File: src/rtl/dlfloat16_sqrt_sched.sv
// dlfloat16_sqrt_sched: shares one combinational DLFloat16 square-root core
// among NREQ requesters.
//   - Round-robin arbitration picks one requester while idle.
//   - The winning operand is registered onto core_in_o and held for CORE_LAT cycles.
//   - Result and flags are then captured and returned with the requester tag.
//   - Sticky flags accumulate for the FPU status register.
// Ports:
//   clk_i, rst_i              clock (rising edge), async active-high reset
//   req_valid_i/req_data_i    per-requester operand valid / operands (16 bits each)
//   req_ready_o               one-hot accept (combinational, idle only)
//   core_in_o                 registered operand to the sqrt core
//   core_out_i/core_flags_i   core result / {invalid, inexact, overflow, underflow, div_by_zero}
//   res_valid_o/res_ready_i   result handshake
//   res_data_o/res_flags_o    captured result / captured flags
//   res_tag_o                 owning requester index
//   busy_o                    scheduler not idle
//   sticky_flags_o            OR-accumulated flags
//   clear_flags_i             synchronous clear of the sticky flags
module dlfloat16_sqrt_sched #(
    parameter int unsigned NREQ     = 4,
    parameter int unsigned TAGW     = 2,
    parameter int unsigned CORE_LAT = 1
) (
    input  logic                 clk_i,
    input  logic                 rst_i,
    input  logic [NREQ-1:0]      req_valid_i,
    input  logic [16*NREQ-1:0]   req_data_i,
    output logic [NREQ-1:0]      req_ready_o,
    output logic [15:0]          core_in_o,
    input  logic [19:0]          core_out_i,
    input  logic [4:0]           core_flags_i,
    output logic                 res_valid_o,
    output logic [19:0]          res_data_o,
    output logic [4:0]           res_flags_o,
    output logic [TAGW-1:0]      res_tag_o,
    input  logic                 res_ready_i,
    output logic                 busy_o,
    output logic [4:0]           sticky_flags_o,
    input  logic                 clear_flags_i
);

    localparam int unsigned DW = 16;
    localparam int unsigned RW = 20;
    localparam int unsigned FW = 5;
    localparam int unsigned CW = 4;

    typedef enum logic [1:0] {
        ST_IDLE = 2'd0,
        ST_WAIT = 2'd1,
        ST_DONE = 2'd2
    } state_e;

    state_e          state_q, state_d;
    logic [TAGW-1:0] rr_ptr_q, rr_ptr_d;
    logic [CW-1:0]   cnt_q, cnt_d;
    logic [DW-1:0]   core_in_q, core_in_d;
    logic            res_valid_q, res_valid_d;
    logic [RW-1:0]   res_data_q, res_data_d;
    logic [FW-1:0]   res_flags_q, res_flags_d;
    logic [TAGW-1:0] res_tag_q, res_tag_d;
    logic [FW-1:0]   sticky_q, sticky_d;

    logic            grant_vld_c;
    logic [TAGW-1:0] grant_idx_c;
    logic [TAGW-1:0] scan_idx_c;
    logic [DW-1:0]   grant_op_c;

    // (base + off) mod NREQ, valid for off < NREQ and any NREQ in 2..8
    function automatic logic [TAGW-1:0] wrap_idx(input logic [TAGW-1:0] base,
                                                 input int unsigned     off);
        int unsigned s;
        s = 32'(base) + off;
        if (s >= NREQ) begin
            s = s - NREQ;
        end
        return TAGW'(s);
    endfunction

    // Round-robin scan starting at rr_ptr_q; first valid requester wins
    always_comb begin
        grant_vld_c = 1'b0;
        grant_idx_c = '0;
        scan_idx_c  = '0;
        for (int unsigned k = 0; k < NREQ; k++) begin
            scan_idx_c = wrap_idx(rr_ptr_q, k);
            if (!grant_vld_c && req_valid_i[scan_idx_c]) begin
                grant_vld_c = 1'b1;
                grant_idx_c = scan_idx_c;
            end
        end
        grant_op_c = req_data_i[32'(grant_idx_c)*DW +: DW];
    end

    // Accept is only offered while idle; forced low during reset
    always_comb begin
        req_ready_o = '0;
        if (!rst_i && (state_q == ST_IDLE) && grant_vld_c) begin
            req_ready_o = NREQ'(1) << grant_idx_c;
        end
    end

    // Next-state and datapath updates
    always_comb begin
        state_d     = state_q;
        rr_ptr_d    = rr_ptr_q;
        cnt_d       = cnt_q;
        core_in_d   = core_in_q;
        res_valid_d = res_valid_q;
        res_data_d  = res_data_q;
        res_flags_d = res_flags_q;
        res_tag_d   = res_tag_q;
        sticky_d    = clear_flags_i ? '0 : sticky_q;

        case (state_q)
            ST_IDLE: begin
                if (grant_vld_c) begin
                    core_in_d = grant_op_c;
                    res_tag_d = grant_idx_c;
                    rr_ptr_d  = wrap_idx(grant_idx_c, 1);
                    cnt_d     = CW'(CORE_LAT - 1);
                    state_d   = ST_WAIT;
                end
            end
            ST_WAIT: begin
                if (cnt_q != '0) begin
                    cnt_d = cnt_q - CW'(1);
                end else begin
                    res_data_d  = core_out_i;
                    res_flags_d = core_flags_i;
                    res_valid_d = 1'b1;
                    // new flags survive a simultaneous clear
                    sticky_d    = sticky_d | core_flags_i;
                    state_d     = ST_DONE;
                end
            end
            ST_DONE: begin
                if (res_valid_q && res_ready_i) begin
                    res_valid_d = 1'b0;
                    state_d     = ST_IDLE;
                end
            end
            default: begin
                state_d = ST_IDLE;
            end
        endcase
    end

    // State and datapath registers
    always_ff @(posedge clk_i or posedge rst_i) begin
        if (rst_i) begin
            state_q     <= ST_IDLE;
            rr_ptr_q    <= '0;
            cnt_q       <= '0;
            core_in_q   <= '0;
            res_valid_q <= 1'b0;
            res_data_q  <= '0;
            res_flags_q <= '0;
            res_tag_q   <= '0;
            sticky_q    <= '0;
        end else begin
            state_q     <= state_d;
            rr_ptr_q    <= rr_ptr_d;
            cnt_q       <= cnt_d;
            core_in_q   <= core_in_d;
            res_valid_q <= res_valid_d;
            res_data_q  <= res_data_d;
            res_flags_q <= res_flags_d;
            res_tag_q   <= res_tag_d;
            sticky_q    <= sticky_d;
        end
    end

    assign core_in_o      = core_in_q;
    assign res_valid_o    = res_valid_q;
    assign res_data_o     = res_data_q;
    assign res_flags_o    = res_flags_q;
    assign res_tag_o      = res_tag_q;
    assign sticky_flags_o = sticky_q;
    assign busy_o         = (state_q != ST_IDLE);

endmodule
File: config.mk
export PLATFORM = asap7
export DESIGN_NAME = dlfloat16_sqrt_sched
export DESIGN_NICKNAME = d
export VERILOG_FILES = /design/src/rtl/dlfloat16_sqrt_sched.sv
export SDC_FILE = /design/constraint.sdc
export NUM_CORES = 1
export LEC_CHECK = 0
export ABC_AREA = 1
export BUFFER_PORTS_ARGS = -buffer_cell BUFx4_ASAP7_75t_R
export CAP_MARGIN = 25
export CORE_MARGIN = 1
export CORE_UTILIZATION = 47
export CORNER = BC
export DETAILED_ROUTE_END_ITERATION = 12
export HOLD_SLACK_MARGIN = 3.0
export PLACE_DENSITY = 0.85
export SLEW_MARGIN = 25
export SYNTH_ARGS = -nofsm -noshare
export SYNTH_HDL_FRONTEND = slang
export SYNTH_SLANG_ARGS = --single-unit
File: constraint.sdc
# times in ps, capacitances in fF
create_clock -name clk_i -period 307 [get_ports clk_i]
set_clock_uncertainty 15 [all_clocks]
set_input_delay 61.4 -clock clk_i [delete_from_list [all_inputs] [get_ports clk_i]]
set_output_delay 61.4 -clock clk_i [all_outputs]
set_load 10 [all_outputs]
==> results.yml, run 1 <==
timing:
  setup_violations: 4
  max_freq_ghz: 2.90
  worst_slack_ps: -37.9
  max_slew_margin_pct: 60.9
  fin_crit_ps: 345
  rsz0062_at_grt: "true"
  hold_violations: 0
  worst_pin_slew_ps: 125
  drv_slew: 0
  period_share_pct: 112
placement:
  place_congestion: 0.538
  place_area_um2: 78.2
  portBuffers: 150
  hpwl_mm: 1.01
outcome:
  outcome: "complete, but fails checks"
  violations: "negative setup slack"
global_route:
  grt_pass1_wl_mm: 2.09
  grt_pass1_vias: 4575
  grt_usage_pct: 9.47
  grt_max_degree: 58
  grt-ovfl-total: 0
yosys:
  synth_cells: 457
  syn_area_per_cell_um2: 0.126
  synth_top_area_share_pct: 37.6
  ys_top_cells_by_area: "DFFASRHQNx1 (38%), NAND2x1 (11%), NOR2x1 (10%)"
  synth_seq_cells: 57
  ys_seq_area_share_pct: 37.6
  synth_cell_types: 25
  yosysWarnings: 1
  syn_area_um2: 57.5
  post-synth-top-area-cell: "DFFASRHQNx1"
setup_path:
  startpoint_type: "register"
  cp_data_required_time_ps: 231
  cpMostUsedCell: "BUFx6f"
  critical_path.endpoint_type: "output pin"
  critPathBufInv: 5
  reg2reg_slack_ps: 1
  crit_type: "register to output pin"
  crit_chain: "BUFx6f, INVx6, NOR2x2, NOR2x1, BUFx3, OAI21x1, NOR2x1, NAND2x2, NAND2x2, BUFx6f, AND3x4, BUFx6f"
  arrival_ps: 268
  cpLargestDelayFamily: "simple AND/OR/NAND/NOR gates"
  cpMaxStageDelayCell: "DFFASRHQNx1"
  slowest_delay_ps: 48
  cp_max_fo: 6
drt:
  drt-initial-drc-count: 85
  dr.pass1.iters: 4
  postRouteAntennaNets: 0
  remaining_drc_errors: 0
  post_drt_wl_per_cell_um: 1.65
  wl_mm: 1.27
  route.vias.total: 4443
  vias_per_cell: 5.79
clock_network:
  root_buffer: "BUFx4"
  clock-sinks: 57
  h-tree-depth: 3
  cts_tree: "built"
  clk_path_buf_depth: 2
  cts_inserted_buffers: 9
  ctsHoldBuffers: 0
  clk_latency_ps: 46
  clk_pin_slew_ps: 18
power_and_ir_drop:
  power.switching_uw: 1770
  p_int_uw: 1470
  worst_ir_drop_vdd_v: 0.0170
  combPwrFrac_pct: 75.9
  p_clk_share_pct: 6.5
  seqPwrFrac_pct: 17.7
  leakagePower_uw: 0.0438
  power_density_nw_per_um2: 39700
  swShare_pct: 54.7
die:
  die_w_um: 13.1
  initial_utilization_pct: 48.3
  std_cell_rows: 40
  die_h_um: 13.1
  dieArea_um2: 171
  core-area_um2: 119
  pin_count: 151
layout:
  diodes: 0
  design_area_um2: 81.6
  area_growth_pct: 41.9
  regArea_um2: 21.6
  multiInputGateArea_um2: 30.9
  fin_util_pct: 68.6
  drive_above_1_share_pct: 33.2
  n_fill_cell: 596
  nets: 779
min_path:
  hp-class: "input port to register"
run:
  maxCapViolCount: 0
==> worst register-to-register path, stage delays in order (launching register included) <==
cell	delay, ps
DFFASRHQNx1	48
BUFx6f	21
INVx6	13
NOR2x2	10
NOR2x1	12
NOR2x1	15
OAI21x1	16
NAND2x1	13
NAND2x2	14
BUFx4	42
NAND3x1	39
NAND2x1	17
AOI21x1	9
NAND2x1	9
==> cells in the mapped netlist <==
master / number
NAND2x2: 4
BUFx2: 14
XNOR2x1: 1
NAND2x1: 75
XOR2x2: 1
BUFx6f: 4
BUFx4f: 1
OAI21x1: 16
AO22x1: 7
AND2x2: 7
INVx3: 1
AO21x1: 35
NOR3x1: 1
INVx4: 1
AND3x1: 8
OA21x2: 1
AOI21x1: 41
NOR2x1: 67
BUFx3: 4
XNOR2x2: 1
NAND3x1: 26
TIEHIx1: 1
INVx1: 82
XOR2x1: 1
DFFASRHQNx1: 57
==> layer usage <==
metal  GRT usage [%]  vias to the layer above  routed length [µm]
M3              19.7                      249                 637
M7                 0                        -                   0
M4              3.93                      101                 122
M6                 0                        0                   0
M5              3.59                        0                  86
M2              19.2                     2296                 423
M1                 -                     1797                   -
==> logic make-up after synthesis <==
group           Yosys count  share of synthesized area, %
buf+inv                 107                          10.1
simple gates            188                          32.4
other cells               1                        0.0760
compound gates          100                          18.7
xor+xnor                  4                          1.17
flops                    57                          37.6
==> path summary, 6_finish.rpt <==
path                                       end      startpoint  cells after the start
worst max-delay path            req_ready_o[3]     rr_ptr_q[0]                     12
worst min-delay path            res_data_o[10]  core_out_i[10]                      2
worst max register to register   core_in_o[10]     rr_ptr_q[0]                     13
worst min register to register        cnt_q[3]        cnt_q[3]                      1
max in group asynchronous         core_in_o[9]           rst_i                      3
min in group asynchronous       res_data_o[16]           rst_i                      3
==> sequential cells by signal, indices dropped and copies added (netlist names) <==
register / cells
cnt_q: 4
rr_ptr_q: 2
res_data_o: 20
sticky_flags_o: 5
res_flags_o: 5
res_tag_o: 2
core_in_o: 16
state_q: 2
res_valid_o: 1
==> power by group through the flow <==
| stage | registers, µW | clock network (µW) | logic [µW] |
|---|---|---|---|
| finish | 572 | 209 | 2460 |
| global route | 581 | 220 | 2550 |
| CTS | 573 | 210 | 2450 |
| detailed placement | 579 | 0 | 2370 |
| global placement | 576 | 0 | 2340 |
| floorplan | 563 | 0 | 1950 |
==> what timing repair did <==
action | 4_1_cts | 5_1_grt
setup buffers | 7 | 3
pin swaps | 9 | 7
setup endpoints to repair | 4 | 15
cloned | 1 | 0
resized for setup | 18 | 8
==> per-stage QoR <==
step / hold WS, ps / setup slack [ps] / cells / power [µW] / setup TNS (ps)
global route: 13.3 / -46.2 / 767 / 3350 / -186
finish: 16.4 / -37.9 / 767 / 3240 / -148
CTS: 16.0 / -35.2 / 765 / 3230 / -136
global placement: 25.7 / -1.66 / 741 / 2920 / -3.29
detailed placement: 26.1 / -5.49 / 741 / 2950 / -16.7
floorplan: 24.5 / -3.94 / 513 / 2520 / -13.7
==> layout make-up <==
cell class / count / area share [%]
multi-input cells: 292 / 37.9
flip-flops and latches: 57 / 26.5
repair buffers: 181 / 22.9
inverters: 84 / 4.72
tie cells: 57 / 3.05
well taps: 80 / 2.86
clock buffers: 9 / 1.13
clock inverters: 7 / 1.04
==> layout by cell type (no fill, tap or decap) <==
cell type / instances
BUFx3: 21
NAND3x1: 26
TIEHIx1: 57
OAI21x1: 16
XNOR2x1: 1
AO21x1: 35
CKINVDCx5p33: 1
INVx1: 78
NOR2x1: 64
DFFASRHQNx1: 57
OA21x2: 1
AND2x2: 7
NAND2x1: 71
AO22x1: 7
INVx6: 1
BUFx4: 157
AND3x1: 4
INVx3: 5
XOR2x2: 1
BUFx4f: 1
NOR2x2: 3
XNOR2x2: 1
NAND2x2: 8
AOI21x1: 41
AND3x4: 4
INVx5: 3
XOR2x1: 1
BUFx6f: 11
INVx2: 3
NOR3x1: 1
No activity file was read; power rests on OpenSTA's default activity.
==> run 2, diff against run 1 <==
--- a/config.mk
+++ b/config.mk
@@ -6,14 +6,14 @@
 export NUM_CORES = 1
 export LEC_CHECK = 0
 export ABC_AREA = 1
-export BUFFER_PORTS_ARGS = -buffer_cell BUFx4_ASAP7_75t_R
 export CAP_MARGIN = 25
 export CORE_MARGIN = 1
-export CORE_UTILIZATION = 47
+export CORE_UTILIZATION = 58
 export CORNER = BC
 export DETAILED_ROUTE_END_ITERATION = 12
+export DONT_BUFFER_PORTS = 1
 export HOLD_SLACK_MARGIN = 3.0
-export PLACE_DENSITY = 0.85
+export PLACE_DENSITY = 0.86
 export SLEW_MARGIN = 25
 export SYNTH_ARGS = -nofsm -noshare
 export SYNTH_HDL_FRONTEND = slang
==> run 2 against run 1 <==
Against the previous run:
- the flow still finishes with violations (negative setup slack)
- wire length down 5.8%
- design area down 16%
- sequential cell count unchanged
- final cell count down 16%
- sequential share of layout area up 5.1 points
- non-clock buffer count down 118
- die area down 16%
- critical path depth down 2
- hold slack worse by 4.7 ps
- clock-buffer cell count up 5
- core utilization up 2.7 points
- first-iteration DRC count down 26%
==> results.yml, run 2 (synthesis gave the netlist of run 1 again) <==
outcome:
  outcome: "complete, but fails checks"
  violations: "negative setup slack"
placement:
  portBuffers: 0
  place_congestion: 0.550
  pre_cts_slack_ps: 2.63
  hpwl_um: 845
  dpl.cell_count: 575
  place_area_um2: 61.9
drt:
  postRouteAntennaNets: 0
  m2_length_um: 372
  drt-initial-drc-count: 63
  vias_per_cell: 6.45
  route.vias.total: 4136
  m4_length_um: 168
  m3_length_um: 563
  wl_mm: 1.20
  dr.pass1.iters: 4
  post_drt_wl_per_cell_um: 1.87
  remaining_drc_errors: 0
layout:
  final_cell_mix: "INVx1 (79), NAND2x1 (72), NOR2x1 (65)"
  final_common_cell: "INVx1"
  drive_above_1_share_pct: 18.8
  design_area_um2: 68.5
  n_fill_cell: 474
  largest_reg_flops: 20
  stdcell_count: 641
  area_growth_pct: 19.0
  diodes: 0
  nets: 661
timing:
  drv_slew: 0
  worst_pin_slew_ps: 127
  worst_slack_ps: -36.8
  hold_violations: 0
  max_slew_margin_pct: 60.4
  fin_crit_ps: 344
  period_share_pct: 112
  max_freq_ghz: 2.91
  rsz0062_at_grt: "true"
  setup_violations: 4
setup_path:
  r2r_start: "rr_ptr_q[0]"
  cpMaxStageDelayCell: "DFFASRHQNx1"
  startpoint_type: "register"
  arrival_ps: 267
  cp_data_required_time_ps: 231
  crit_chain: "BUFx6f, BUFx6f, XOR2x1, NOR2x1, OAI21x1, NOR2x1, NAND2x1, NAND2x2, INVx3, AND3x4"
  slowest_delay_ps: 49
  r2r-end: "core_in_o[7]"
  critPathBufInv: 3
  cp_max_fo: 8
  cpLargestDelayFamily: "simple AND/OR/NAND/NOR gates"
  critical_path.endpoint_type: "output pin"
  reg2reg_depth: 13
  crit_type: "register to output pin"
  reg2reg_slack_ps: 4
min_path:
  hp-class: "input port to register"
  min_path_cells: 2
  hold_end: "res_data_o[8]"
  min_from: "core_out_i[8]"
clock_network:
  clock-sinks: 57
  clk_latency_ps: 45
  root_buffer: "BUFx2"
  clk_path_buf_depth: 2
  h-tree-depth: 3
  cts_inserted_buffers: 9
  clk_pin_slew_ps: 23
  cts_tree: "built"
global_route:
  grt_usage_pct: 10.4
  grt_pass1_wl_mm: 1.89
  grt_max_degree: 58
  grt_pass1_vias: 4045
  grt-ovfl-total: 0
run:
  maxCapViolCount: 0
die:
  initial_utilization_pct: 59.9
  core-area_um2: 96.1
  std_cell_rows: 36
  die_w_um: 12.0
  dieArea_um2: 143
  die_h_um: 12.0
  pin_count: 151
==> run 2: cell types whose count changed in the layout (fill, tap and decap cells not counted), moves of 3 or more <==
cell    before  now
BUFx12       0    3
INVx3        5    2
BUFx4      157    0
BUFx2        0   37
BUFx3       21   25
==> run 2: what timing repair did <==
item / 4_1_cts / 5_1_grt
cloned: 0 / 1
hold buffers: 26 / 1
setup endpoints to repair: 4 / 16
pin swaps: 12 / 9
resized for setup: 6 / 6
endpoints found under the hold margin: 31 / 1
setup buffers: 16 / 6
==> run 2: final cells by class <==
| cell class | count | area (µm²) | area share, % |
|---|---|---|---|
| Multi-Input combinational cell | 292 | 30.8 | 45.0 |
| Sequential cell | 57 | 21.6 | 31.6 |
| Timing Repair Buffer | 63 | 5.85 | 8.54 |
| Inverter | 84 | 3.81 | 5.56 |
| Tie cell | 57 | 2.49 | 3.64 |
| Tap cell | 72 | 2.10 | 3.07 |
| Clock buffer | 14 | 1.60 | 2.34 |
| Clock inverter | 2 | 0.190 | 0.277 |
==> run 2: metal layers <==
layer / global-route usage, % / part of all wire, %
M2: 21.5 / 31
M3: 20.4 / 47
M4: 4.92 / 14
M6: 0 / 0
M7: 0 / 0
M5: 4.76 / 7.6
==> run 2: worst max path at each step <==
stage	depth (start not counted)	from	endpoint	slack (ps)
2_1_floorplan	11	rr_ptr_q[0]	req_ready_o[0]	-4
3_3_place_gp	11	rr_ptr_q[0]	req_ready_o[0]	7
3_5_place_dp	11	rr_ptr_q[0]	req_ready_o[0]	3
4_1_cts	10	rr_ptr_q[0]	req_ready_o[0]	-33
5_1_grt	11	rr_ptr_q[0]	req_ready_o[0]	-49
6_report	10	rr_ptr_q[0]	req_ready_o[0]	-37
==> run 2: per-stage QoR <==
stage | hold slack (ps) | util [%] | TNS (ps)
final | 11.7 | 71.3 | -139
after global routing | 6.35 | 71.3 | -227
after CTS | 3.87 | 70.2 | -121
after detailed placement | 26.3 | 64.5 | 0
after global placement | 25.7 | 64.5 | 0
after floorplan | 24.5 | - | -13.7
Power of run 2 is left out: the tool's default activity adds up to more than one toggle a clock period on the data nets, which glitch-free logic cannot reach.
